Note: the PDK is modified. The flow below ran on IHP SG13G2 with a modified .lib file, in which the cells' delays, pin capacitances and power were randomly rescaled. The results are therefore not those of the original IHP SG13G2. The other PDK files (.lef, .gds, wire RC) are unchanged.

==> config.mk <==
export PLATFORM = ihp-sg13g2
export DESIGN_NAME = mem_port_arbiter
export DESIGN_NICKNAME = d
export VERILOG_FILES = /design/src/rtl/mem_port_arbiter.sv
export SDC_FILE = /design/constraint.sdc
export NUM_CORES = 1
export LEC_CHECK = 0
export ABC_AREA = 1
export BUFFER_PORTS_ARGS = -buffer_cell sg13g2_buf_4
export CAP_MARGIN = 25
export CORE_ASPECT_RATIO = 0.5
export CORE_MARGIN = 24
export CORE_UTILIZATION = 55
export CTS_CLUSTER_SIZE = 8
export DETAILED_ROUTE_END_ITERATION = 7
export GPL_TIMING_DRIVEN = 1
export LIB_FILES = /design/modified/sg13g2_stdcell_typ_1p20V_25C.lib
export PLACE_DENSITY = 0.95
export SLEW_MARGIN = 25
export SYNTH_ARGS = -nofsm -noshare
export SYNTH_HDL_FRONTEND = slang
export SYNTH_SLANG_ARGS = --single-unit
==> constraint.sdc <==
create_clock -name CLK -period 1.5 [get_ports CLK]
set_clock_uncertainty 0.1 [all_clocks]
set_input_delay 0.075 -clock CLK [delete_from_list [all_inputs] [get_ports CLK]]
set_output_delay 0.075 -clock CLK [all_outputs]
set_load 0.1 [all_outputs]
==> src/rtl/mem_port_arbiter.sv <==
// mem_port_arbiter: shares one single-port data memory between the CPU and a
// DMA/loader port. Every access walks IDLE -> ISSUE -> (WAIT) -> DONE. The CPU
// has fixed priority, and a DMA requester is forced through after STARVE_MAX
// consecutive CPU wins.
module mem_port_arbiter #(
    parameter int unsigned ADDR_W     = 16,
    parameter int unsigned DATA_W     = 16,
    parameter int unsigned MEM_LAT    = 1,
    parameter int unsigned STARVE_MAX = 4
) (
    input  logic              CLK,
    input  logic              reset,
    input  logic              cpu_req,
    input  logic              cpu_we,
    input  logic [ADDR_W-1:0] cpu_addr,
    input  logic [DATA_W-1:0] cpu_wdata,
    output logic [DATA_W-1:0] cpu_rdata,
    output logic              cpu_ack,
    output logic              cpu_stall,
    input  logic              dma_req,
    input  logic              dma_we,
    input  logic [ADDR_W-1:0] dma_addr,
    input  logic [DATA_W-1:0] dma_wdata,
    output logic [DATA_W-1:0] dma_rdata,
    output logic              dma_ack,
    output logic              mem_en,
    output logic              mem_we,
    output logic [ADDR_W-1:0] mem_addr,
    output logic [DATA_W-1:0] mem_wdata,
    input  logic [DATA_W-1:0] mem_rdata,
    output logic [1:0]        owner
);

    localparam int unsigned CNT_W    = 3;
    localparam int unsigned STARVE_W = 4;

    localparam logic [1:0] OWN_NONE = 2'b00;
    localparam logic [1:0] OWN_CPU  = 2'b01;
    localparam logic [1:0] OWN_DMA  = 2'b10;

    localparam logic [STARVE_W-1:0] STARVE_LIMIT = STARVE_W'(STARVE_MAX);
    localparam logic [STARVE_W-1:0] STARVE_SAT   = '1;
    localparam logic [CNT_W-1:0]    WAIT_LAST    = CNT_W'(MEM_LAT - 1);

    typedef enum logic [1:0] {
        S_IDLE  = 2'd0,
        S_ISSUE = 2'd1,
        S_WAIT  = 2'd2,
        S_DONE  = 2'd3
    } state_t;

    state_t              state_q, state_d;
    logic [1:0]          owner_q, owner_d;
    logic                we_q, we_d;
    logic [ADDR_W-1:0]   addr_q, addr_d;
    logic [DATA_W-1:0]   wdata_q, wdata_d;
    logic [CNT_W-1:0]    cnt_q, cnt_d;
    logic [STARVE_W-1:0] starve_q, starve_d;
    logic [DATA_W-1:0]   cpu_rdata_q, cpu_rdata_d;
    logic [DATA_W-1:0]   dma_rdata_q, dma_rdata_d;
    logic                mem_en_q, mem_en_d;
    logic                mem_we_q, mem_we_d;
    logic                cpu_ack_q, cpu_ack_d;
    logic                dma_ack_q, dma_ack_d;
    logic                dma_win;

    // State register
    always_ff @(posedge CLK) begin
        if (reset) begin
            state_q <= S_IDLE;
        end else begin
            state_q <= state_d;
        end
    end

    // Next state: arbitration, request latching, latency count, read capture
    always_comb begin
        state_d     = state_q;
        owner_d     = owner_q;
        we_d        = we_q;
        addr_d      = addr_q;
        wdata_d     = wdata_q;
        cnt_d       = cnt_q;
        starve_d    = starve_q;
        cpu_rdata_d = cpu_rdata_q;
        dma_rdata_d = dma_rdata_q;
        dma_win     = dma_req & (~cpu_req | (starve_q == STARVE_LIMIT));

        case (state_q)
            S_IDLE: begin
                owner_d = OWN_NONE;
                if (dma_win) begin
                    owner_d  = OWN_DMA;
                    we_d     = dma_we;
                    addr_d   = dma_addr;
                    wdata_d  = dma_wdata;
                    starve_d = '0;
                    state_d  = S_ISSUE;
                end else if (cpu_req) begin
                    owner_d  = OWN_CPU;
                    we_d     = cpu_we;
                    addr_d   = cpu_addr;
                    wdata_d  = cpu_wdata;
                    state_d  = S_ISSUE;
                    if (!dma_req) begin
                        starve_d = '0;
                    end else if (starve_q != STARVE_SAT) begin
                        starve_d = starve_q + STARVE_W'(1);
                    end
                end
            end
            S_ISSUE: begin
                cnt_d   = '0;
                state_d = we_q ? S_DONE : S_WAIT;
            end
            S_WAIT: begin
                if (cnt_q == WAIT_LAST) begin
                    state_d = S_DONE;
                    if (owner_q == OWN_CPU) begin
                        cpu_rdata_d = mem_rdata;
                    end else if (owner_q == OWN_DMA) begin
                        dma_rdata_d = mem_rdata;
                    end
                end else begin
                    cnt_d = cnt_q + CNT_W'(1);
                end
            end
            S_DONE: begin
                owner_d = OWN_NONE;
                state_d = S_IDLE;
            end
            default: begin
                state_d = S_IDLE;
            end
        endcase
    end

    // Outputs decoded from the upcoming state so they can be registered
    always_comb begin
        mem_en_d  = 1'b0;
        mem_we_d  = 1'b0;
        cpu_ack_d = 1'b0;
        dma_ack_d = 1'b0;
        if (state_d == S_ISSUE) begin
            mem_en_d = 1'b1;
            mem_we_d = we_d;
        end
        if (state_d == S_DONE) begin
            cpu_ack_d = (owner_d == OWN_CPU);
            dma_ack_d = (owner_d == OWN_DMA);
        end
    end

    // Datapath and output registers
    always_ff @(posedge CLK) begin
        if (reset) begin
            owner_q     <= OWN_NONE;
            we_q        <= 1'b0;
            addr_q      <= '0;
            wdata_q     <= '0;
            cnt_q       <= '0;
            starve_q    <= '0;
            cpu_rdata_q <= '0;
            dma_rdata_q <= '0;
            mem_en_q    <= 1'b0;
            mem_we_q    <= 1'b0;
            cpu_ack_q   <= 1'b0;
            dma_ack_q   <= 1'b0;
        end else begin
            owner_q     <= owner_d;
            we_q        <= we_d;
            addr_q      <= addr_d;
            wdata_q     <= wdata_d;
            cnt_q       <= cnt_d;
            starve_q    <= starve_d;
            cpu_rdata_q <= cpu_rdata_d;
            dma_rdata_q <= dma_rdata_d;
            mem_en_q    <= mem_en_d;
            mem_we_q    <= mem_we_d;
            cpu_ack_q   <= cpu_ack_d;
            dma_ack_q   <= dma_ack_d;
        end
    end

    assign owner     = owner_q;
    assign mem_en    = mem_en_q;
    assign mem_we    = mem_we_q;
    assign mem_addr  = addr_q;
    assign mem_wdata = wdata_q;
    assign cpu_rdata = cpu_rdata_q;
    assign dma_rdata = dma_rdata_q;
    assign cpu_ack   = cpu_ack_q;
    assign dma_ack   = dma_ack_q;
    // Stall is a direct function of the live request and the registered ack
    assign cpu_stall = cpu_req & ~cpu_ack_q;

endmodule

==> ihp-sg13g2_excerpts/config.mk <==
# From ihp-sg13g2/config.mk (excerpt)
# The design's config.mk overrides what is set with ?=.
export DONT_USE_CELLS += \
sg13g2_lgcp_1 \
sg13g2_sighold \
sg13g2_slgcp_1 \
sg13g2_dfrbp_2
export CORE_MARGIN ?= 17.5
export PLACE_DENSITY ?= 0.65
export MIN_ROUTING_LAYER    ?= Metal2
export MAX_ROUTING_LAYER    ?= Metal5
==> ihp-sg13g2_excerpts/tech.lef <==
# From ihp-sg13g2/lef/sg13g2_tech.lef (excerpt)
LAYER Metal2
  TYPE ROUTING ;
  DIRECTION VERTICAL ;
  PITCH 0.48 ;
  WIDTH 0.20 ;
END Metal2
LAYER Metal3
  TYPE ROUTING ;
  DIRECTION HORIZONTAL ;
  PITCH 0.42 ;
  WIDTH 0.20 ;
END Metal3
LAYER Metal4
  TYPE ROUTING ;
  DIRECTION VERTICAL ;
  PITCH 0.48 ;
  WIDTH 0.20 ;
END Metal4
LAYER Metal5
  TYPE ROUTING ;
  DIRECTION HORIZONTAL ;
  PITCH 0.42 ;
  WIDTH 0.20 ;
END Metal5
# From ihp-sg13g2/lef/sg13g2_stdcell.lef (excerpt)
SITE CoreSite
  CLASS CORE ;
  SIZE 0.48 BY 3.78 ;
END CoreSite
==> ihp-sg13g2_excerpts/setRC.tcl <==
# From ihp-sg13g2/setRC.tcl (excerpt)
# Resistance in kohm and capacitance in pF, per um of wire. Final timing uses extracted values instead.
set_layer_rc -layer Metal2 -resistance 2.53519E-03 -capacitance 1.69121E-04
set_layer_rc -layer Metal3 -resistance 1.54329E-03 -capacitance 1.82832E-04
set_layer_rc -layer Metal4 -resistance 6.31424E-04 -capacitance 1.66454E-04
set_layer_rc -layer Metal5 -resistance 6.84051E-04 -capacitance 8.57431E-05
set_wire_rc -signal -resistance 2.07259E-03 -capacitance 1.73072E-04
set_wire_rc -clock -resistance 2.48603E-03 -capacitance 1.44812E-04
==> ihp-sg13g2_excerpts/modified/cells.lib <==
/* Modified .lib (not the original IHP SG13G2 values) */
/* An excerpt, not the whole library; the values are the modified ones that the flow read. It holds,
   for a selection of cell families, the type with the most total area after synthesis (run 1). Some
   cells of the worst setup path after layout (run 1) are included. Delay tables are given for some
   arcs of that path, cut to the rows and columns near its slews and loads. Where several tables fit
   an arc's edges, the slowest sets its delay; tables that set no delay on this path are left out.
   Further tables are examples, with their first few index points only. Everything else is left out.
   */
/* /design/modified/sg13g2_stdcell_typ_1p20V_25C.lib (modified) */
library (sg13g2_stdcell_typ_1p20V_25C) {
  delay_model : table_lookup;
  capacitive_load_unit (1,pf);
  leakage_power_unit : "1pW";
  time_unit : "1ns";
  voltage_unit : "1V";
  input_threshold_pct_fall : 50;
  input_threshold_pct_rise : 50;
  nom_voltage : 1.2;
  output_threshold_pct_fall : 50;
  output_threshold_pct_rise : 50;
  slew_lower_threshold_pct_fall : 20;
  slew_lower_threshold_pct_rise : 20;
  slew_upper_threshold_pct_fall : 80;
  slew_upper_threshold_pct_rise : 80;
  power_lut_template (POWER_7x7ds1) {
    variable_1 : input_transition_time;
    variable_2 : total_output_net_capacitance;
  }
  lu_table_template (TIMING_DELAY_7x7ds1) {
    variable_1 : input_net_transition;
    variable_2 : total_output_net_capacitance;
  }
  power_lut_template (passive_POWER_7x1ds1) {
    variable_1 : input_transition_time;
  }
  cell (sg13g2_buf_4) {
    area : 14.5152;
    pin (X) {
      direction : "output";
      function : "A";
      max_capacitance : 1.2;
      timing () {
        related_pin : "A";
        timing_sense : positive_unate;
        timing_type : combinational;
        cell_rise (TIMING_DELAY_7x7ds1) {
          index_1 ("0.0966, 0.174, 0.3294");
          index_2 ("0.001, 0.0936");
          values ( \
            "0.0866727, 0.145803", \
            "0.109393, 0.170427", \
            "0.143232, 0.208398" \
          );
        }
      }
    }
    pin (A) {
      direction : "input";
      capacitance : 0.00340598;
    }
  }
  cell (sg13g2_buf_8) {
    area : 23.5872;
    cell_leakage_power : 692.69;
    pin (X) {
      direction : "output";
      function : "A";
      max_capacitance : 2.4;
    }
    pin (A) {
      direction : "input";
      capacitance : 0.00788052;
    }
  }
  cell (sg13g2_dfrbpq_1) {
    area : 48.9888;
    cell_leakage_power : 571.778;
    pin (Q) {
      direction : "output";
      function : "IQ";
      max_capacitance : 0.3;
      timing () {
        related_pin : "CLK";
        timing_sense : non_unate;
        timing_type : rising_edge;
        cell_rise (TIMING_DELAY_7x7ds1) {
          index_1 ("0.0186, 0.0966");
          index_2 ("0.001, 0.0234");
          values ( \
            "0.139118, 0.197185", \
            "0.172556, 0.231135" \
          );
        }
      }
    }
    pin (CLK) {
      direction : "input";
      capacitance : 0.00301895;
      internal_power () {
        rise_power (passive_POWER_7x1ds1) {
          index_1 ("0.0186, 0.0966");
          values ( \
            "0.0149132, 0.0143917" \
          );
        }
      }
    }
    pin (D) {
      direction : "input";
      capacitance : 0.00154739;
    }
    pin (RESET_B) {
      direction : "input";
      capacitance : 0.00554446;
    }
    ff (IQ,IQN) {
      clear : "RESET_B'";
      clocked_on : "CLK";
      next_state : "D";
    }
  }
  cell (sg13g2_dlygate4sd3_1) {
    area : 16.3296;
    pin (X) {
      direction : "output";
      function : "A";
      max_capacitance : 0.3;
      timing () {
        related_pin : "A";
        timing_sense : positive_unate;
        timing_type : combinational;
        cell_fall (TIMING_DELAY_7x7ds1) {
          index_1 ("0.0186, 0.0966");
          index_2 ("0.001, 0.0234, 0.039");
          values ( \
            "0.276376, 0.33653, 0.366925", \
            "0.309598, 0.369733, 0.39973" \
          );
        }
      }
    }
    pin (A) {
      direction : "input";
      capacitance : 0.00138161;
    }
  }
  cell (sg13g2_inv_1) {
    area : 5.4432;
    cell_leakage_power : 76.8639;
    pin (Y) {
      direction : "output";
      function : "!(A)";
      max_capacitance : 0.3;
      timing () {
        related_pin : "A";
        timing_sense : negative_unate;
        timing_type : combinational;
        cell_fall (TIMING_DELAY_7x7ds1) {
          index_1 ("0.0186, 0.0966, 0.174");
          index_2 ("0.001, 0.0234");
          values ( \
            "0.0184919, 0.0670978", \
            "0.0369063, 0.109601", \
            "0.0468783, 0.141262" \
          );
        }
      }
    }
    pin (A) {
      direction : "input";
      capacitance : 0.00326889;
    }
  }
  cell (sg13g2_nand2_1) {
    area : 7.2576;
    cell_leakage_power : 80.4331;
    pin (Y) {
      direction : "output";
      function : "!(A*B)";
      max_capacitance : 0.3;
      timing () {
        related_pin : "A";
        timing_sense : negative_unate;
        timing_type : combinational;
        cell_rise (TIMING_DELAY_7x7ds1) {
          index_1 ("0.0186, 0.0966, 0.174");
          index_2 ("0.001, 0.0234");
          values ( \
            "0.0211277, 0.0807801", \
            "0.0406462, 0.120447", \
            "0.0503867, 0.151876" \
          );
        }
      }
      internal_power () {
        related_pin : "B";
        rise_power (POWER_7x7ds1) {
          index_1 ("0.0186, 0.0966");
          index_2 ("0.001, 0.0234");
          values ( \
            "0.00232096, 0.00249651", \
            "0.00213945, 0.00233454" \
          );
        }
      }
    }
    pin (A) {
      direction : "input";
      capacitance : 0.00366513;
    }
    pin (B) {
      direction : "input";
      capacitance : 0.00378221;
    }
  }
  cell (sg13g2_nor2_1) {
    area : 7.2576;
    cell_leakage_power : 65.5096;
    pin (Y) {
      direction : "output";
      function : "!(A+B)";
      max_capacitance : 0.3;
      internal_power () {
        related_pin : "B";
        rise_power (POWER_7x7ds1) {
          index_1 ("0.0186, 0.0966, 0.174");
          index_2 ("0.001, 0.0234");
          values ( \
            "0.00422965, 0.00502076", \
            "0.00407169, 0.00454115", \
            "0.00436347, 0.00449926" \
          );
        }
      }
    }
    pin (A) {
      direction : "input";
      capacitance : 0.00288865;
    }
    pin (B) {
      direction : "input";
      capacitance : 0.00277311;
    }
  }
  cell (sg13g2_nor3_2) {
    area : 16.3296;
    pin (Y) {
      direction : "output";
      function : "!(A+B+C)";
      max_capacitance : 0.6;
      timing () {
        related_pin : "A";
        timing_sense : negative_unate;
        timing_type : combinational;
        cell_fall (TIMING_DELAY_7x7ds1) {
          index_1 ("0.0966, 0.174, 0.3294");
          index_2 ("0.001, 0.0468");
          values ( \
            "0.041894, 0.0949213", \
            "0.0550231, 0.12204", \
            "0.073107, 0.163421" \
          );
        }
      }
    }
    pin (A) {
      direction : "input";
      capacitance : 0.00547171;
    }
    pin (B) {
      direction : "input";
      capacitance : 0.00546421;
    }
    pin (C) {
      direction : "input";
      capacitance : 0.00529326;
    }
  }
  cell (sg13g2_o21ai_1) {
    area : 9.072;
    cell_leakage_power : 86.1152;
    pin (Y) {
      direction : "output";
      function : "!((A1+A2)*B1)";
      max_capacitance : 0.3;
      timing () {
        related_pin : "B1";
        timing_sense : negative_unate;
        timing_type : combinational;
        when : "(!A1 * A2)";
        cell_rise (TIMING_DELAY_7x7ds1) {
          index_1 ("0.0186, 0.0966");
          index_2 ("0.001, 0.0234");
          values ( \
            "0.0306672, 0.12152", \
            "0.0584906, 0.17229" \
          );
        }
      }
    }
    pin (A1) {
      direction : "input";
      capacitance : 0.00394471;
    }
    pin (A2) {
      direction : "input";
      capacitance : 0.0039085;
    }
    pin (B1) {
      direction : "input";
      capacitance : 0.00375527;
    }
  }
  cell (sg13g2_tiehi) {
    area : 7.2576;
    cell_leakage_power : 35.4203;
    pin (L_HI) {
      direction : "output";
      function : "1";
    }
  }
}
(results with the modified .lib)
# [Word-level counts from Yosys, hierarchy flattened]
# Index checks and enable logic that the tools add are counted.
# W data, S select, Z words.
[word_totals] register_bits=80 in_bits=86 output_inout_bits=71 elab_cells=69
[classes] n_addsub=2 n_eq_ne=13 mux=22 n_bitwise=8 n_reduce_logical=11
[op_table] op="$mux W16" count=4
[op_table] op="$mux W4" count=4
[op_table] op="$eq A2 B2 Y1 const B" count=5
[op_table] op="$eq A2 B1 Y1 const B" count=4
[op_table] op="$mux W2" count=4
[op_table] op="$pmux W2 S4" count=1
[op_table] op="$mux W1" count=6
[op_table] op="$pmux W3 S2" count=1
[op_table] op="$reduce_and A3 Y1" count=2
[op_table] op="$not A1 Y1" count=5
[op_table] op="$add A4 B1 Y4 const B" count=1
[op_table] op="$eq A4 B3 Y1 const B" count=1
[op_table] op="$ne A4 B4 Y1 const B" count=1
[op_table] op="$pmux W2 S2" count=1
[op_table] op="$reduce_and A2 Y1" count=2
[op_table] op="$reduce_and A4 Y1" count=1
[op_table] op="$reduce_bool A2 Y1" count=2
[op_table] op="$reduce_or A2 Y1" count=2
[op_table] op="$add A3 B1 Y3 const B" count=1
[op_table] op="$logic_not A3 Y1" count=1
[op_table] op="$mux W3" count=1
[op_table] op="$ne A3 B1 Y1 const B" count=1
[op_table] op="$and A1 B1 Y1" count=2
[op_table] op="$logic_not A2 Y1" count=1
[op_table] op="other kinds (2)" count=2

# [Longest topological paths before layout]
# Gate-level depths: netlist (run 1).
[logic_depth] depth_word=8 mapped_depth=10 depth_no_buf=9

# [Worst setup path after synthesis (run 1)]
# OpenSTA, ideal clock, no wires.
[synth_timing] path_kind="register -> register" startpoint="reg owner_q[1] (netlist: owner[1])" endpoint="reg dma_rdata_q[2] (netlist: dma_rdata[2])" setup_time_ps=107 arrival_time_ps=834 required_time_ps=1293 setup_slack_ps=459 stages_incl_launch_ff=7 path_buffers=1 synth_period_minus_slack_ps=1041 path_cell_list="dfrbpq_1 nand2_1 nor2_2 inv_4 buf_8 nor2_1 nor3_2"
[synth_between] elab_chain_len=3 word_cells_on_any_way=4 classes_between="eq/ne: 2; bitwise: 1; reduce/logical: 1"
[synth_rtl] element="from (decl)" line_no="53" text="logic [1:0] owner_q, owner_d;"
[synth_rtl] element="from (signal assigned)" line_no="170" text="owner_q <= owner_d;"
[synth_rtl] element="$eq A2 B1 Y1" line_no="119" text="if (owner_q == OWN_CPU) begin"
[synth_rtl] element="$not A1 Y1 (no line)"
[synth_rtl] element="$reduce_and A4 Y1 (no line) (*)"
[synth_rtl] element="to (signal assigned)" line_no="177" text="dma_rdata_q <= dma_rdata_d;"
[synth_rtl] element="to (decl)" line_no="60" text="logic [DATA_W-1:0] dma_rdata_q, dma_rdata_d;"
# Mark *: on every way between the ends. The rest lies on a longest branch, timed or not.
# A chain may end at the register's enable or synchronous reset.

# [Worst setup path in the final report (run 1)]
[layout_timing] startpoint="reg state_q[1]" endpoint="reg addr_q[4] (netlist: mem_addr[4])"
[layout_between] elab_chain_len=2
[layout_rtl] element="from (decl)" line_no="52" text="state_t state_q, state_d;"
[layout_rtl] element="from (signal assigned)" line_no="72" text="state_q <= state_d;"
[layout_rtl] element="$logic_not A2 Y1" line_no="89" text="case (state_q)"
[layout_rtl] element="$reduce_and A2 Y1 (no line)"
[layout_rtl] element="to (signal assigned)" line_no="172" text="addr_q <= addr_d;"
[layout_rtl] element="to (decl)" line_no="55" text="logic [ADDR_W-1:0] addr_q, addr_d;"
# Every way passes these cells.

# [Cells and area after synthesis (run 1), for the excerpt's cell types]
[synth_cell_usage] cell_type="dfrbpq_1" count=80 area_um2=3919.1
[synth_cell_usage] cell_type="nor2_1" count=126 area_um2=914.5
[synth_cell_usage] cell_type="nor3_2" count=30 area_um2=489.9
[synth_cell_usage] cell_type="nand2_1" count=43 area_um2=312.1
[synth_cell_usage] cell_type="inv_1" count=50 area_um2=272.2
[synth_cell_usage] cell_type="buf_8" count=7 area_um2=165.1
[synth_cell_usage] cell_type="o21ai_1" count=1 area_um2=9.1
[synth_cell_usage] cell_type="tiehi" count=1 area_um2=7.3
[synth_cell_usage] cell_type="other types (9)" count=154 area_um2=1400.7
[synth_cell_usage] cell_type="all cells" count=492 area_um2=7489.8

# [Cell delays on the worst setup path of the routed design (run 1)]
# With extracted wires. A load is pins plus wire; the timer also models wire resistance, so a delay can differ from the table's value at that load.
[layout_launch] path_kind="register -> register" launch_clock_arrival_ns=0.2068
[layout_arcs] cell_type="dfrbpq_1" pins="CLK to Q" edges="rise to rise" input_wire_delay_ns=0.0000 in_slew_ns=0.0208 load_cap_pF=0.0203 arc_delay_ns=0.1899
[layout_arcs] cell_type="nor2_2" pins="A to Y" edges="rise to fall" input_wire_delay_ns=0.0005 in_slew_ns=0.0800 load_cap_pF=0.0180 arc_delay_ns=0.0543
[layout_arcs] cell_type="o21ai_1" pins="B1 to Y" edges="fall to rise" input_wire_delay_ns=0.0002 in_slew_ns=0.0367 load_cap_pF=0.0064 arc_delay_ns=0.0602
[layout_arcs] cell_type="buf_4" pins="A to X" edges="rise to rise" input_wire_delay_ns=0.0000 in_slew_ns=0.1123 load_cap_pF=0.0244 arc_delay_ns=0.1062
[layout_arcs] cell_type="nor2_2" pins="B to Y" edges="rise to fall" input_wire_delay_ns=0.0005 in_slew_ns=0.0334 load_cap_pF=0.0172 arc_delay_ns=0.0342
[layout_arcs] cell_type="inv_4" pins="A to Y" edges="fall to rise" input_wire_delay_ns=0.0001 in_slew_ns=0.0297 load_cap_pF=0.0558 arc_delay_ns=0.0562
[layout_arcs] cell_type="buf_1" pins="A to X" edges="rise to rise" input_wire_delay_ns=0.0005 in_slew_ns=0.0600 load_cap_pF=0.0321 arc_delay_ns=0.1213
[layout_arcs] cell_type="buf_1" pins="A to X" edges="rise to rise" input_wire_delay_ns=0.0001 in_slew_ns=0.1050 load_cap_pF=0.0526 arc_delay_ns=0.1787
[layout_arcs] cell_type="nor3_2" pins="A to Y" edges="rise to fall" input_wire_delay_ns=0.0012 in_slew_ns=0.1684 load_cap_pF=0.0038 arc_delay_ns=0.0582
[layout_arcs] cell_type="dlygate4sd3_1" pins="A to X" edges="fall to fall" input_wire_delay_ns=0.0000 in_slew_ns=0.0365 load_cap_pF=0.0034 arc_delay_ns=0.2904
[layout_arcs] cell_type="nor2b_1" pins="A to Y" edges="fall to rise" input_wire_delay_ns=0.0000 in_slew_ns=0.0293 load_cap_pF=0.0071 arc_delay_ns=0.0557
[layout_arcs] cell_type="inv_1" pins="A to Y" edges="rise to fall" input_wire_delay_ns=0.0001 in_slew_ns=0.0563 load_cap_pF=0.0050 arc_delay_ns=0.0381
[layout_capture] arrival_time_ns=1.4535 required_time_ns=1.5046 setup_slack_ns=0.0511

(results with the modified .lib)
==> impl_metrics.yaml, run 1 <==
critical_path:
  startpoint_type: "register"
  cp_cell_sequence: "nor2_2 -> o21ai_1 -> buf_4 -> nor2_2 -> inv_4 -> buf_1 -> buf_1 -> nor3_2 -> dlygate4sd3_1 -> nor2b_1 -> inv_1"
  critPathMaxFanout: 8
  endpoint_kind: "register"
  cpMaxStageDelayCell: "dlygate4sd3_1"
  critPathArrivalTime_ns: 1.45
  slowest_delay_ns: 0.29
  worstSetupPathType: "register to register"
  required_ns: 1.50
clocking:
  clk_pin_slew_ns: 0.02
  cts_tree: "built"
  htree_num_levels: 4
  ctsLongestPathBuffers: 2
  cts_sinks: 80
  cts-root-buf: "buf_8"
  clk_latency_ns: 0.21
  numCtsBuffers: 17
status:
  violations: "fanout limit"
  status: "finished with violations"
synthesis:
  ys_seq_area_share_pct: 52.3
  synth-compound-area-share_pct: 0.121
  yosysWarnings: 1
  synthXorXnorAreaFrac_pct: 0
  synth_cell_types: 17
  avgSynthCellArea_um2: 15.2
  syn_area_mm2: 0.00749
  ys_seq_elements: 80
  muxShareOfSynthArea_pct: 0
  synth_comb_area_leader: "simple AND/OR/NAND/NOR gates"
  synth-simple-area-share_pct: 39.4
  netlist_instances: 492
drt:
  antenna_left: 0
  wl_per_cell_um: 30.3
  route.metal3.wl_um: 8620
  drtIter0Drc: 368
  routed_wl_um: 24800
  remaining_drc_errors: 0
  dr.pass1.iters: 5
  viasPerCell: 5.76
  vias: 4714
  wl_metal4_um: 2220
  wl_metal2_um: 13900
timing:
  layout_min_cycle_time_ns: 1.45
  worst_slew_pin_slew_ns: 0.207
  hold_violations: 0
  finalCritPeriodShare_pct: 96.6
  rsz0062_at_grt: "false"
  max_freq_mhz: 690
  drv_slew: 0
  fanout_violations: 1
  slew_headroom_pct: 91.8
  final-setup-viol-count: 0
  finalSetupTns_ns: 0
layout:
  nFillCells: 314
  drive_above_1_share_pct: 27.0
  area_delta_synth_final_pct: 60.7
  antennaDiodeCount: 0
  regArea_mm2: 0.00392
  multiInputGateArea_mm2: 0.00296
  layout.nets: 906
  post-route-util_pct: 92.1
  finalNonFillerCells: 818
die:
  die_x_um: 213
  start_util_pct: 57.3
  rows: 21
  coreArea_mm2: 0.0131
  dieArea_mm2: 0.0278
  fp.dieH_um: 131
  io_pins: 157
  taps: 0
global_routing:
  grt_max_degree: 17
  grt_first_pass_wirelength_um: 36600
  grt_remaining_overflow: 0
  grt_pass1_vias: 4634
  antenna_found_initial: 0
  grt.total_usage_pct: 11.7
power:
  p_leak_uw: 0.195
  finalPower_uw: 9460
  powerDensity_mw_per_mm2: 786
  max-vdd-ir-drop_mv: 8.08
worst_hold_path:
  min_path_type: "input port to register"
place:
  place_congestion: 0.574
  numPortBuffers: 156
  dp_hpwl_um: 15200
  dp.cells: 741
run:
  maxCapViolations: 0
## worst max-delay path, delay by kind of cell (launching register included)
kind                   cells  cell delay, ns
buffers and inverters      6            0.80
and+or+nand+nor            4            0.20
DFF                        1            0.19
AOI/OAI and AO/OA          1            0.06
## registers in the layout, summed over array words and instances (netlist names)
signal,flops
mem_wdata,16
dma_ack,1
state_q,2
starve_q,4
cpu_rdata,16
dma_rdata,16
cpu_ack,1
we_q,1
cnt_q,3
mem_en,1
mem_we,1
owner,2
mem_addr,16
## layout by cell type, fill, tap and decap left out
cell type        n
nor3_2          30
inv_4            3
buf_1           36
nand2_1         43
nor2_2          10
buf_16          16
nor4_1           3
tiehi           80
nor2b_1         40
buf_2            3
dfrbpq_1        80
buf_8            1
nor2_1         126
nand3b_1         1
o21ai_1          1
dlygate4sd3_1   58
inv_2            1
inv_1           50
nor3_1          79
buf_4          157
## final cells by class
| cell class | instances | area share, % |
|---|---|---|
| tie | 80 | 4.82 |
| inverter | 54 | 2.59 |
| sequential | 80 | 32.6 |
| timing repair buffer | 254 | 29.2 |
| multi-input combinational | 333 | 24.6 |
| clock buffer | 17 | 6.23 |
## where the power goes
part | total [uW] | switching, uW | internal, uW
clock | 2810 | 719 | 2090
sequential | 4450 | 110 | 4350
combinational | 2200 | 1270 | 927
## path summary, 6_finish.rpt
check           startpoint             to  slack [ns]  cells after the start
max             state_q[1]    mem_addr[4]        0.05                     11
min           dma_addr[13]   mem_addr[13]        0.02                      5
max reg2reg     state_q[1]    mem_addr[4]        0.05                     11
min reg2reg  cpu_rdata[10]  cpu_rdata[10]        0.16                      2
## per-layer routing
metal | global-route usage [%] | part of all wire [%] | vias to the layer above
Metal5 | 0 | 0.20 | -
Metal4 | 1.39 | 8.9 | 7
Metal3 | 14.5 | 35 | 316
Metal2 | 33.1 | 56 | 2202
Metal1 | - | - | 2189
## synthesized netlist by cell type (all sizes together)
master	count	area share [%]
nand3b	1	0.17
nor3	109	16
nor4	3	0.44
nand2	43	4.2
buf	24	3.9
dfrbpq	80	52
nor2	136	14
o21ai	1	0.12
inv	54	4.2
nor2b	40	4.8
tiehi	1	0.097
## kinds of logic (layout without fill, tap and decap cells)
logic type      count (synthesis)  count (layout)
simple gates                  332             332
flops                          80              80
buf+inv                        78             325
other cells                     1              80
compound gates                  1               1
## metrics by stage
stage	cell area, um^2	worst slack [ns]	hold WS (ns)
floorplan	8060	0.459	0.0629
global placement	10300	0.387	0.110
detailed placement	10300	0.348	0.107
CTS	12000	0.103	0.000300
global route	12000	0.000438	0.00575
finish	12000	0.0511	0.0169
## repair_timing
| action | in CTS | in global routing |
|---|---|---|
| hold buffers | 58 | 0 |
| endpoints found under the setup margin | 0 | 3 |
| setup buffers | 0 | 2 |
| endpoints found under the hold margin | 66 | 0 |
| resized for setup | 0 | 2 |
Note: power is estimated with default switching activity, not from simulation.
==> run 2, diff against run 1 <==
--- a/config.mk
+++ b/config.mk
@@ -9,7 +9,6 @@
 export BUFFER_PORTS_ARGS = -buffer_cell sg13g2_buf_4
 export CAP_MARGIN = 25
 export CORE_ASPECT_RATIO = 0.5
-export CORE_MARGIN = 24
 export CORE_UTILIZATION = 55
 export CTS_CLUSTER_SIZE = 8
 export DETAILED_ROUTE_END_ITERATION = 7
(results with the modified .lib)
==> run 2 against run 1 <==
Effect of this change:
- the run ends with hold timing, fanout limit, setup timing unresolved
- sequential cell count did not move
- setup slack got worse by 0.059 ns
- routed wire length rose by 14%
- sequential share of layout area barely moved
- fmax fell by 3.9%
- critical path type unchanged
- critical endpoint is now mem_addr[2]
==> impl_metrics.yaml, run 2 (synthesized netlist as in run 1, its figures left out) <==
global_routing:
  grt_max_degree: 17
  grt_remaining_overflow: 0
  grt.total_usage_pct: 14.7
  antenna_found_initial: 0
  grt_pass1_vias: 4764
  grt_first_pass_wirelength_um: 38200
power:
  clkPwrFrac_pct: 29.7
  powerDensity_mw_per_mm2: 796
  p_leak_uw: 0.197
  pwr-share-comb_pct: 23.6
  max-vdd-ir-drop_mv: 13.3
  switching_share_pct: 23.1
  p_switching_uw: 2220
  p_seq_share_pct: 46.7
  intPower_uw: 7370
critical_path:
  endpoint_kind: "register"
  startpoint_type: "register"
  critical_path.top_delay_family: "buffers and inverters"
  critPathArrivalTime_ns: 1.52
  path_buf_inv: 5
  cpMaxStageDelayCell: "dlygate4sd3_1"
  cp_cell_sequence: "inv_1 -> nand2_1 -> nor2_2 -> nor2_2 -> buf_2 -> buf_1 -> nor3_1 -> nor3_2 -> dlygate4sd3_1 -> nor2b_1 -> inv_1"
  worstSetupPathType: "register to register"
  critPathMaxFanout: 8
  slowest_delay_ns: 0.30
  required_ns: 1.51
drt:
  wl_per_cell_um: 34.4
  vias: 5216
  routed_wl_um: 28200
  viasPerCell: 6.36
  route.metal3.wl_um: 10100
  dr.pass1.iters: 7
  remaining_drc_errors: 0
  wl_metal4_um: 4190
  antenna_left: 0
  wl_metal2_um: 13700
  drtIter0Drc: 591
clocking:
  ctsLongestPathBuffers: 2
  clk_pin_slew_ns: 0.02
  htree_num_levels: 4
  numCtsBuffers: 17
  cts_sinks: 80
  cts-root-buf: "buf_8"
  cts_tree: "built"
  clk_latency_ns: 0.21
timing:
  finalCritPeriodShare_pct: 101
  drv_slew: 0
  worst_slew_pin_slew_ns: 0.333
  fanout_violations: 1
  fin_ws_ns: -0.00759
  finalSetupTns_ns: -0.00759
  final-setup-viol-count: 1
  holdWs_ns: -0.00166
  layout_min_cycle_time_ns: 1.51
  hold_violations: 1
  max_freq_mhz: 663
  slew_headroom_pct: 86.7
die:
  io_pins: 157
  fp.dieH_um: 118
  taps: 0
  dieArea_mm2: 0.0235
  die_x_um: 200
  rows: 21
  coreArea_mm2: 0.0131
  start_util_pct: 57.3
status:
  status: "finished with violations"
  violations: "hold timing, fanout limit, setup timing"
layout:
  antennaDiodeCount: 0
  post-route-util_pct: 92.2
  layout.nets: 908
  area_delta_synth_final_pct: 60.9
  drive_above_1_share_pct: 27.4
  final_common_cell: "buf_4"
  layout_common_cells: "buf_4 (159), nor2_1 (126), dfrbpq_1 (80), tiehi (80), nor3_1 (79)"
run:
  maxCapViolations: 0
place:
  place_congestion: 0.535
  dp_hpwl_um: 14600
  numPortBuffers: 156
worst_hold_path:
  min_path_type: "input port to register"
## run 2: layout make-up
cell class | count | area (um^2)
sequential | 80 | 3920
timing repair buffer | 256 | 3530
inverter | 54 | 312
multi-input combinational | 333 | 2960
fill | 291 | 1020
clock buffer | 17 | 749
tie | 80 | 581
## run 2: worst min-delay path, cell delays in order
cell,delay (ns)
buf_4,0.04
nor2_1,0.06
nor3_2,0.03
nor2b_1,0.04
inv_1,0.03
## run 2: metal layers
| layer | global-route usage [%] | part of all wire, % |
|---|---|---|
| Metal4 | 1.28 | 15 |
| Metal2 | 41.3 | 49 |
| Metal5 | 0 | 0.61 |
| Metal3 | 18.8 | 36 |
## run 2: what timing repair did
item | CTS | global route
hold buffers | 56 | 0
hold endpoints to repair | 65 | 0
setup buffers | 0 | 7
setup endpoints to repair | 0 | 7
gates resized for setup | 0 | 6
## run 2: stage by stage
stage | setup WS [ns] | instance area, um^2 | hold slack, ns | total power (uW) | std cells
floorplan | 0.459 | 8060 | 0.0629 | 5790 | 571
global placement | 0.441 | 10300 | 0.104 | 6340 | 740
detailed placement | 0.355 | 10300 | 0.108 | 6390 | 740
CTS | 0.0889 | 12000 | 0.000575 | 9330 | 813
global route | -0.0222 | 12000 | -0.00563 | 9750 | 820
finish | -0.00759 | 12000 | -0.00166 | 9590 | 820
## run 2: path summary, 6_finish.rpt
check	start	to	slack, ns	depth (start not counted)
max	starve_q[3]	mem_addr[2]	-0.008	11
min	cpu_addr[14]	mem_addr[14]	-0.002	5
max reg2reg	starve_q[3]	mem_addr[2]	-0.008	11
min reg2reg	cpu_rdata[6]	cpu_rdata[6]	0.16	2
## run 2: power by group through the flow
stage | Sequential (uW) | Clock, uW | Combinational [uW]
after global routing | 4480 | 2930 | 2330
after floorplan | 5110 | 0 | 677
after CTS | 4450 | 2790 | 2100
final | 4480 | 2850 | 2260
after detailed placement | 4470 | 0 | 1920
after global placement | 4460 | 0 | 1880
==> run 3, diff against run 2 <==
==> constraint.sdc (replaced) <==
create_clock -name CLK -period 1.5 [get_ports CLK]
set_clock_uncertainty 0.1 [all_clocks]
set_input_delay 0.45 -clock CLK [delete_from_list [all_inputs] [get_ports CLK]]
set_output_delay 0.45 -clock CLK [all_outputs]
set_load 0.1 [all_outputs]
(results with the modified .lib)
==> run 3 against run 2 <==
Effect of this change:
- the run ends with fanout limit unresolved
- non-clock buffer count shrank 55
- sequential cell count unchanged
- routed wire length is 32% lower
- die area is the same
- register-to-register slack improved by 0.37 ns
- utilization fell by 6.9 points
- final area shrank 7.5%
- sequential power fell by 0.9%
- worst hold slack better by 0.16 ns
- cell count down 6.7%
- largest power group unchanged
==> impl_metrics.yaml, run 3 (synthesized netlist as in run 1, its figures left out) <==
worst_hold_path:
  min_path_type: "register to register"
  hold_path_depth: 2
power:
  powerDensity_mw_per_mm2: 824
  max-vdd-ir-drop_mv: 7.41
  p_leak_uw: 0.202
  switching_share_pct: 21.4
  clkPwrFrac_pct: 30.1
  p_switching_uw: 1960
  intPower_uw: 7230
  pwr-share-comb_pct: 21.5
  p_seq_share_pct: 48.3
clocking:
  numCtsBuffers: 17
  ctsResizeCount: 0
  postCtsSetupRepairBufs: 0
  ctsLongestPathBuffers: 2
  cts-root-buf: "buf_8"
  cts_sinks: 80
  clk_latency_ns: 0.21
  htree_num_levels: 4
  cts.hold.buffers_added: 0
  clk_pin_slew_ns: 0.02
  cts_tree: "built"
die:
  dieArea_mm2: 0.0235
  rows: 21
  io_pins: 157
  fp.dieH_um: 118
  start_util_pct: 57.3
  taps: 0
  coreArea_mm2: 0.0131
  die_x_um: 200
timing:
  hold_violations: 0
  layout_min_cycle_time_ns: 1.27
  fanout_violations: 1
  drv_slew: 0
  worst_slew_pin_slew_ns: 0.196
  max_freq_mhz: 786
  rsz0062_at_grt: "false"
  finalSetupTns_ns: 0
  final-setup-viol-count: 0
  finalCritPeriodShare_pct: 84.9
  slew_headroom_pct: 92.2
drt:
  viasPerCell: 5.34
  wl_per_cell_um: 25.1
  routed_wl_um: 19200
  dr.pass1.iters: 4
  vias: 4082
  remaining_drc_errors: 0
  antenna_left: 0
  drtIter0Drc: 261
global_routing:
  grt.total_usage_pct: 11.0
  antenna_found_initial: 0
  grt_pass1_vias: 4154
  grt_max_degree: 17
  grt_first_pass_wirelength_um: 29100
  grt_remaining_overflow: 0
critical_path:
  cp_cell_sequence: "buf_4 -> inv_1 -> nor2_1 -> buf_4"
  critical_path.top_delay_family: "buffers and inverters"
  worstSetupPathType: "input port to output port"
  crit_cells: 4
  critPathArrivalTime_ns: 0.72
  slowest_delay_ns: 0.13
  crit_top_cell: "buf_4"
  endpoint_kind: "output port"
  required_ns: 0.95
  startpoint_type: "input port"
  critPathMaxFanout: 3
  path_buf_inv: 3
  r2r_cells: 9
  cpMaxStageDelayCell: "buf_4"
layout:
  finalNonFillerCells: 765
  regArea_mm2: 0.00392
  drive_above_1_share_pct: 29.2
  area_delta_synth_final_pct: 48.9
  layout_common_cells: "buf_4 (156), nor2_1 (126), dfrbpq_1 (80), tiehi (80), nor3_1 (79)"
  nFillCells: 429
  multiInputGateArea_mm2: 0.00296
  antennaDiodeCount: 0
  layout.nets: 853
  final_common_cell: "buf_4"
place:
  place_congestion: 0.543
  dp.cells: 748
  dp_hpwl_um: 14800
  numPortBuffers: 156
status:
  violations: "fanout limit"
  status: "finished with violations"
run:
  maxCapViolations: 0
run 3: cell count changes in the layout (fill, tap and decap cells not counted):
cell	previous run	this run
buf_8	1	3
buf_4	159	156
buf_1	36	39
buf_2	5	4
dlygate4sd3_1	56	0
run 3: worst min-delay path: stages, from the launching register on:
cell      delay (ns)
dfrbpq_1        0.15
nor2_1          0.04
nor3_1          0.03
run 3: metrics by stage:
step	power (uW)	cell area (um^2)	hold WS, ns	worst slack (ns)	util (%)
floorplan	5790	8060	0.138	0.0110	-
global placement	6370	10400	0.145	0.214	79.6
detailed placement	6420	10400	0.151	0.160	79.6
CTS	9220	11200	0.157	0.224	85.3
global route	9420	11200	0.173	0.203	85.3
finish	9190	11200	0.155	0.227	85.3
run 3: worst paths after layout:
| path | startpoint | to | slack, ns |
|---|---|---|---|
| max | cpu_req | cpu_stall | 0.23 |
| max reg2reg | cnt_q[0] | cpu_rdata[1] | 0.36 |
| min | cpu_rdata[15] | cpu_rdata[15] | 0.15 |
| min reg2reg | cpu_rdata[15] | cpu_rdata[15] | 0.15 |
run 3: per-layer routing:
metal / share of wire [%] / vias to the layer above / global-route usage, % / wire length, um
Metal1: - / 2071 / - / -
Metal5: 0.078 / - / 0 / 15
Metal3: 38 / 192 / 15.0 / 7250
Metal4: 5.6 / 4 / 0.321 / 1080
Metal2: 56 / 1815 / 30.4 / 10800
run 3: area by class of cell:
class | instances | share of cell area [%]
Clock buffer | 17 | 6.72
Inverter | 54 | 2.80
Multi-Input combinational cell | 333 | 26.5
Sequential cell | 80 | 35.1
Tie cell | 80 | 5.21
Timing Repair Buffer | 201 | 23.6
run 3: power groups by stage:
stage | logic (uW) | clock network, uW | registers (uW)
2_1_floorplan | 677 | 0 | 5110
3_3_place_gp | 1910 | 0 | 4460
3_5_place_dp | 1950 | 0 | 4460
4_1_cts | 1970 | 2800 | 4440
5_1_grt | 2070 | 2880 | 4460
6_report | 1980 | 2770 | 4440
